===== src/rtl/sysid_check_master_if.sv =====
// rtl/sysid_check_master_if.sv - Avalon-MM read bus between the sysid check master and the sysid slave
interface sysid_check_master_if;
    logic        avm_address;
    logic        avm_read;
    logic        avm_waitrequest;
    logic [31:0] avm_readdata;

    modport master (
        output avm_address,
        output avm_read,
        input  avm_waitrequest,
        input  avm_readdata
    );

    modport slave (
        input  avm_address,
        input  avm_read,
        output avm_waitrequest,
        output avm_readdata
    );
endinterface


===== src/rtl/sysid_check_master.sv =====
// rtl/sysid_check_master.sv - reads sysid words 0/1 and compares them to build-time constants
// Optional stall timeout compiled in with SYSID_CHECK_TIMEOUT_EN.
module sysid_check_master #(
    parameter logic [31:0] EXPECTED_ID        = 32'd102,
    parameter logic [31:0] EXPECTED_TIMESTAMP = 32'd1526569095,
    parameter logic [15:0] TIMEOUT_CYCLES     = 16'd1024
) (
    input  logic                        clock,
    input  logic                        reset,
    input  logic                        start,
    sysid_check_master_if.master        avm,
    output logic                        busy,
    output logic                        done,
    output logic                        pass,
    output logic                        id_mismatch,
    output logic                        ts_mismatch,
    output logic                        timeout,
    output logic [31:0]                 read_id,
    output logic [31:0]                 read_ts
);

    typedef enum logic [1:0] {IDLE, RD_ID, RD_TS, DONE} state_t;

    state_t      state, state_d;
    logic        read_d, addr_d, busy_d, done_d, pass_d;
    logic        idm_d, tsm_d, to_d;
    logic [31:0] rid_d, rts_d;
    logic        accept, stall, stall_limit;

    assign accept = avm.avm_read && !avm.avm_waitrequest;
    assign stall  = avm.avm_read &&  avm.avm_waitrequest;

`ifdef SYSID_CHECK_TIMEOUT_EN
    logic [15:0] stall_cnt, stall_cnt_d;

    always_comb begin
        stall_cnt_d = stall_cnt;
        if (state == IDLE) begin
            if (start) stall_cnt_d = '0;
        end else if (accept) begin
            stall_cnt_d = '0;
        end else if (stall && (state == RD_ID || state == RD_TS)) begin
            stall_cnt_d = stall_cnt + 16'd1;
        end
    end

    always_ff @(posedge clock or posedge reset) begin
        if (reset) stall_cnt <= '0;
        else       stall_cnt <= stall_cnt_d;
    end

    // Abort on the edge that closes the TIMEOUT_CYCLES-th consecutive stall cycle.
    assign stall_limit = stall && (stall_cnt == TIMEOUT_CYCLES - 16'd1);
`else
    logic unused_timeout_cfg;
    assign unused_timeout_cfg = ^TIMEOUT_CYCLES;
    assign stall_limit        = 1'b0;
`endif

    always_comb begin
        state_d = state;
        read_d  = avm.avm_read;
        addr_d  = avm.avm_address;
        busy_d  = busy;
        done_d  = 1'b0;
        pass_d  = pass;
        idm_d   = id_mismatch;
        tsm_d   = ts_mismatch;
        to_d    = timeout;
        rid_d   = read_id;
        rts_d   = read_ts;
        case (state)
            IDLE: begin
                if (start) begin
                    state_d = RD_ID;
                    busy_d  = 1'b1;
                    read_d  = 1'b1;
                    addr_d  = 1'b0;
                    pass_d  = 1'b0;
                    idm_d   = 1'b0;
                    tsm_d   = 1'b0;
                    to_d    = 1'b0;
                end
            end
            RD_ID, RD_TS: begin
                if (accept) begin
                    if (state == RD_ID) begin
                        rid_d   = avm.avm_readdata;
                        idm_d   = (avm.avm_readdata != EXPECTED_ID);
                        addr_d  = 1'b1;
                        state_d = RD_TS;
                    end else begin
                        rts_d   = avm.avm_readdata;
                        tsm_d   = (avm.avm_readdata != EXPECTED_TIMESTAMP);
                        read_d  = 1'b0;
                        addr_d  = 1'b0;
                        done_d  = 1'b1;
                        pass_d  = !id_mismatch && (avm.avm_readdata == EXPECTED_TIMESTAMP);
                        state_d = DONE;
                    end
                end else if (stall_limit) begin
                    // Pending word's mismatch flag stays 0; only timeout reports the abort.
                    read_d  = 1'b0;
                    addr_d  = 1'b0;
                    to_d    = 1'b1;
                    done_d  = 1'b1;
                    pass_d  = 1'b0;
                    state_d = DONE;
                end
            end
            DONE: begin
                busy_d  = 1'b0;
                state_d = IDLE;
            end
            default: begin
                state_d = IDLE;
            end
        endcase
    end

    always_ff @(posedge clock or posedge reset) begin
        if (reset) begin
            state           <= IDLE;
            avm.avm_read    <= 1'b0;
            avm.avm_address <= 1'b0;
            busy            <= 1'b0;
            done            <= 1'b0;
            pass            <= 1'b0;
            id_mismatch     <= 1'b0;
            ts_mismatch     <= 1'b0;
            timeout         <= 1'b0;
            read_id         <= '0;
            read_ts         <= '0;
        end else begin
            state           <= state_d;
            avm.avm_read    <= read_d;
            avm.avm_address <= addr_d;
            busy            <= busy_d;
            done            <= done_d;
            pass            <= pass_d;
            id_mismatch     <= idm_d;
            ts_mismatch     <= tsm_d;
            timeout         <= to_d;
            read_id         <= rid_d;
            read_ts         <= rts_d;
        end
    end

endmodule


===== src/flat_wrapper.sv =====
// flat-port wrapper written by rule: the top's interface ports become plain ports
module sysid_check_master_flat 
#(
    parameter logic [31:0] EXPECTED_ID        = 32'd102,
    parameter logic [31:0] EXPECTED_TIMESTAMP = 32'd1526569095,
    parameter logic [15:0] TIMEOUT_CYCLES     = 16'd1024
)
  (clock, reset, start, busy, done, pass, id_mismatch, ts_mismatch, timeout, read_id, read_ts, avm_avm_address, avm_avm_read, avm_avm_waitrequest, avm_avm_readdata);
  sysid_check_master_if avm_i ();
  input  logic clock;
  input  logic reset;
  input  logic start;
  output logic busy;
  output logic done;
  output logic pass;
  output logic id_mismatch;
  output logic ts_mismatch;
  output logic timeout;
  output logic [31:0] read_id;
  output logic [31:0] read_ts;
  output wire logic [$bits(avm_i.avm_address)-1:0] avm_avm_address;
  output wire logic [$bits(avm_i.avm_read)-1:0] avm_avm_read;
  input wire logic [$bits(avm_i.avm_waitrequest)-1:0] avm_avm_waitrequest;
  input wire logic [$bits(avm_i.avm_readdata)-1:0] avm_avm_readdata;
  assign avm_avm_address = avm_i.avm_address;
  assign avm_avm_read = avm_i.avm_read;
  assign avm_i.avm_waitrequest = avm_avm_waitrequest;
  assign avm_i.avm_readdata = avm_avm_readdata;
  sysid_check_master #(.EXPECTED_ID(EXPECTED_ID), .EXPECTED_TIMESTAMP(EXPECTED_TIMESTAMP), .TIMEOUT_CYCLES(TIMEOUT_CYCLES)) u_core (.clock(clock), .reset(reset), .start(start), .avm(avm_i), .busy(busy), .done(done), .pass(pass), .id_mismatch(id_mismatch), .ts_mismatch(ts_mismatch), .timeout(timeout), .read_id(read_id), .read_ts(read_ts));
endmodule

===== config.mk =====
export PLATFORM = ihp-sg13g2
export DESIGN_NAME = sysid_check_master_flat
export DESIGN_NICKNAME = d
export VERILOG_FILES = /design/src/rtl/sysid_check_master_if.sv /design/src/rtl/sysid_check_master.sv /design/src/flat_wrapper.sv
export SDC_FILE = /design/constraint.sdc
export NUM_CORES = 1
export LEC_CHECK = 0
export BUFFER_PORTS_ARGS = -buffer_cell sg13g2_buf_2
export CAP_MARGIN = 20
export CORE_MARGIN = 17
export CORE_UTILIZATION = 55
export CTS_BUF_LIST = sg13g2_buf_4 sg13g2_buf_8 sg13g2_buf_16
export CTS_CLUSTER_SIZE = 7
export DETAILED_ROUTE_END_ITERATION = 12
export PLACE_DENSITY = 0.94
export SETUP_SLACK_MARGIN = 0.15
export SLEW_MARGIN = 20
export SYNTH_ARGS = -nofsm -noshare
export SYNTH_HDL_FRONTEND = slang
export SYNTH_SLANG_ARGS = --single-unit

===== constraint.sdc =====
create_clock -name clock -period 3 [get_ports clock]
set_input_delay 0.3 -clock clock [delete_from_list [all_inputs] [get_ports clock]]
set_output_delay 0.3 -clock clock [all_outputs]
set_load 0.05 [all_outputs]

# Word level (Yosys, flattened, before mapping)
# Index checks and enable logic that the tools add are counted.
dict set report word_totals {
  register_bits 73
  in_bits 36
  word_cells 61
}
dict set report op_classes {
  eq_ne 10
  n_mux 25
  bitwise 1
  n_reduce_logical 15
}
# cell count
set op_table {}
lappend op_table {{32-bit by 31-bit == test with 1-bit output (second input constant)} 1}
lappend op_table {{32-bit by 31-bit inequality test with 1-bit output (second input constant)} 1}
lappend op_table {{32-bit by 7-bit inequality test with 1-bit output (second input constant)} 1}
lappend op_table {{1-bit two-way mux} 16}
lappend op_table {{1-bit case mux with 2 select lines} 6}
lappend op_table {{3-bit AND reduction} 3}
lappend op_table {{4-bit AND reduction} 2}
lappend op_table {{2-bit case mux with 3 select lines} 1}
lappend op_table {{2-bit == test (second input constant)} 2}
lappend op_table {{2-bit two-way mux} 2}
lappend op_table {{2-bit by 1-bit inequality test with 1-bit output (second input constant)} 2}
lappend op_table {{2-bit inequality test (second input constant)} 2}
lappend op_table {{2-bit AND reduction} 2}
lappend op_table {{2-bit nonzero test} 2}
lappend op_table {{2-bit by 1-bit == test with 1-bit output (second input constant)} 1}
lappend op_table {{1-bit logical AND} 2}
lappend op_table {{1-bit zero test} 2}
lappend op_table {{2-bit zero test} 1}
lappend op_table {{2-bit OR reduction} 1}
lappend op_table {{1-bit inverter} 1}

# Longest topological paths before layout
dict set report logic_depth {
  ltp_word 5
  depth_mapped 6
  ltp_nobuf 4
}

# Least setup slack after synthesis
# No wires, ideal clock.
dict set report synth_path {
  kind {reg2reg}
  startpoint {register, netlist name u_core.avm.avm_read}
  endpoint {register u_core.read_ts[0]}
  setup_time_ns 0.123
  arrival_time_ns 0.967
  slack_ns 1.910
  path_stages_with_launch 6
  path_buffers 2
  period_less_slack_ns 1.090
  path_cell_list {dfrbpq_1 > nand3b_1 > nor2_2 > buf_8 > buf_16 > mux2_1}
}
dict set report synth_between {
  elab_chain_len 2
}
# item line
set synth_lines {}
lappend synth_lines {{1-bit logical AND} sysid_check_master.sv:30} ;# assign accept = avm.avm_read && !avm.avm_waitrequest;
lappend synth_lines {{3-bit AND reduction (no line)} -}
lappend synth_lines {{to (signal assigned)} sysid_check_master.sv:145} ;# read_ts <= rts_d;
lappend synth_lines {{to (decl)} sysid_check_master.sv:19} ;# output logic [31:0] read_ts
# Every way passes these cells.
# A chain may end at the register's enable or synchronous reset.

# Worst setup path in the final report
dict set report layout_path {
  startpoint {register, netlist name u_core.avm.avm_read}
  endpoint {register u_core.read_ts[10]}
}
dict set report layout_between {
  elab_chain_len 2
}
# item line
set layout_lines {}
lappend layout_lines {{1-bit logical AND} sysid_check_master.sv:30}
lappend layout_lines {{3-bit AND reduction (no line)} -}
# Every way passes these cells.

==> out/results.txt <==
post-CTS setup buffers = 0
via/cell ratio = 5.91
Crit Path Max Fanout = 8
RSZ-0062 raised after global routing = false
hpwl dp = 8630 um
core area = 9810 um2
Slew Limit Fails = 0
Hold Path Stages = 2
DR vias = 2,045
clock buffer depth = 2
die area = 18,000 um2
post-cts resize count = 0
CP endpoint kind = flop
GRT Overall Usage = 8.64%
type of the worst min-delay path = in -> reg
Worst EP required = 3.33 ns
Hold Startpoint = avm_avm_readdata[9]
Sw Share = 31.6%
# diodes = 0
max frequency = 674 MHz
Netlist cell types = 28
Fin Setup TNS = 0 ns
number of top-level pins = 108
Highest Signal Layer = Metal5
Syn Nets = 241
Comb pwr share = 32.8%
outcome = complete, but fails checks
Switch Pwr = 1.54 mW
share of layout cells above drive strength 1 = 38.2%
vias in the first global route = 2,336
Nets = 377
Synth Register Bits = 73
WL Metal3 = 4890 um
maximum vdd drop = 5.39 mV
R2R cell count = 5
max cap viols = 0
WHS Endpoint = u_core.read_ts[9]$_DFFE_PP0P_
setup violators final = 0
worst skew pair latency = 0.45 ns
Die H = 134 um
initial antenna violation count = 0
Pleak = 233 nW
tap cells = 0
Fillers = 397
Iter 0 DRT Violations = 175
largest net degree at the start of global routing = 17
sequential area share after synthesis = 64.7%
GRT Residual Overflow = 0
Worst Setup Path Type = reg -> reg
Mapped Cells = 205
max-fanout violation count = 1
Metal2 wire length = 5910 um
power density cells = 680 nW/um2
worst-margin pin slew = 0.360 ns
CTS tree = built
Chip Width = 134 um
# clock sinks = 73
clock share of power = 23.4%
Synthesis Warnings = 1
Slew headroom = 85.6%
P_int = 3.33 mW
CTS root buf = buf_4
final worst-path cycle share = 49.5%
crit path from = u_core.avm.avm_read$_DFFE_PP0P_
router iterations before antenna repair = 4
WL Metal4 = 154 um
H-tree levels = 4
Mapped Area = 5530 um2
Final ANT Viol Nets = 0
Synth Area per Inst = 27.0 um2
GP Congestion = 0.555
Routed WL = 11,000 um
drt wl/cell = 31.7 um
reg2reg end = u_core.read_ts[10]$_DFFE_PP0P_
starting density of the core = 56.3%
R2R Setup Slk = 1.52 ns
CTS Buf Count = 17
endpoints failing hold = 0
Reg2Reg Launch Point = u_core.avm.avm_read$_DFFE_PP0P_
row cnt = 26
post-layout minimum cycle time = 1.48 ns
PortBufs = 106
failing checks = fanout limit
Layout Utilization = 73.0%
Worst EP arrival = 1.81 ns
CP startpoint kind = flop
area grow syn2layout = 29.5%
drc violations = 0
global-route wire length before repair = 16,600 um
Post-Route Skew = 0.00590 ns
cts hold-fix bufs = 0
Seq pwr share = 43.7%
Worst-path clk slew = 0.03 ns
-- cell families (layout without fill, tap and decap cells) --
group / after synthesis / in the layout / synth area share [%]
buffers and inverters: 18 / 159 / 5.51
other: 1 / 1 / 0.131
muxes: 62 / 62 / 20.5
DFF: 73 / 73 / 64.7
and+or+nand+nor: 36 / 36 / 6.43
AOI/OAI and AO/OA: 15 / 15 / 2.72
-- synthesized netlist by cell type --
cell / number / share of area, %
mux2_2: 5 / 1.8
a21o_1: 3 / 0.69
nand3b_1: 1 / 0.23
nand2b_1: 2 / 0.33
nor2_1: 4 / 0.53
a22oi_1: 2 / 0.39
nand2_1: 6 / 0.79
nor3_1: 2 / 0.33
buf_8: 4 / 1.7
inv_1: 8 / 0.79
o21ai_1: 7 / 1.1
nor4_2: 1 / 0.39
buf_1: 1 / 0.13
nor2_2: 1 / 0.20
nand4_1: 6 / 1.2
or4_1: 1 / 0.26
buf_2: 1 / 0.16
a21oi_1: 3 / 0.49
nor2b_1: 3 / 0.49
dfrbpq_1: 73 / 65
tielo: 1 / 0.13
mux2_1: 57 / 19
and2_1: 1 / 0.16
buf_4: 1 / 0.26
nor2b_2: 1 / 0.23
buf_16: 3 / 2.5
nor4_1: 5 / 0.98
nand3_1: 2 / 0.33
-- cells in the final DEF, fill, tap and decap left out, types with 2 or more instances in the layout --
master and instances:
buf_2 107, dfrbpq_1 73, mux2_1 57, buf_1 20
buf_16 16, inv_1 15, o21ai_1 7, nand2_1 6
nand4_1 6, nor4_1 5, mux2_2 5, nor2_1 4
a21o_1 3, a21oi_1 3, nor2b_1 3, nand3_1 2
nand2b_1 2, nor3_1 2, a22oi_1 2
-- layer usage --
metal	GRT usage (%)	up-vias
Metal1	-	1066
Metal2	21.6	952
Metal5	0	-
Metal3	13.7	25
Metal4	0.157	2
-- power groups by stage --
stage	Combinational (mW)	Clock, mW	Sequential [mW]
floorplan	0.459	0	2.84
global placement	1.58	0	2.13
detailed placement	1.61	0	2.14
CTS	1.61	1.16	2.14
global route	1.68	1.20	2.17
finish	1.60	1.14	2.13
-- through the flow --
stage / std cells / cell area [um2] / setup slack (ns) / power (mW) / hold WS (ns)
final: 346 / 7160 / 1.52 / 4.87 / 0.0464
after global routing: 346 / 7160 / 1.39 / 5.05 / 0.00740
after CTS: 346 / 7160 / 1.50 / 4.91 / 0.0346
after detailed placement: 322 / 6380 / 1.37 / 3.75 / 0.285
after global placement: 322 / 6380 / 1.48 / 3.71 / 0.272
after floorplan: 205 / 5530 / 1.22 / 3.30 / 0.295
-- area by class of cell --
class	instances	area (um2)	share of cell area, %
clock buffer	17	740	10.3
clock inverter	7	38.1	0.532
inverter	8	43.5	0.608
multi-input combinational	113	1640	22.9
sequential	73	3580	49.9
tie	1	7.26	0.101
timing repair buffer	127	1120	15.6
-- critical path, cell delays in order, from the launching register on --
cell      delay (ns)
dfrbpq_1        0.23
nand3b_1        0.20
nor2_2          0.23
buf_1           0.23
buf_1           0.25
mux2_1          0.22
-- state kept, by name (all words and copies together) (netlist names) --
name / count
u_core.done: 1
u_core.busy: 1
u_core.pass: 1
u_core.avm.avm_address: 1
u_core.avm.avm_read: 1
u_core.state: 2
u_core.read_ts: 32
u_core.id_mismatch: 1
u_core.read_id: 32
u_core.ts_mismatch: 1
-- worst max path at each step --
stage | to | cells past startpoint
final | u_core.read_ts[10]$_DFFE_PP0P_ | 5
after global routing | u_core.read_ts[10]$_DFFE_PP0P_ | 5
after CTS | u_core.read_ts[10]$_DFFE_PP0P_ | 5
after detailed placement | u_core.read_ts[4]$_DFFE_PP0P_ | 6
after global placement | u_core.read_ts[4]$_DFFE_PP0P_ | 6
after floorplan | u_core.avm.avm_address$_DFFE_PP0P_ | 1
Note: power is estimated with default switching activity, not from simulation.
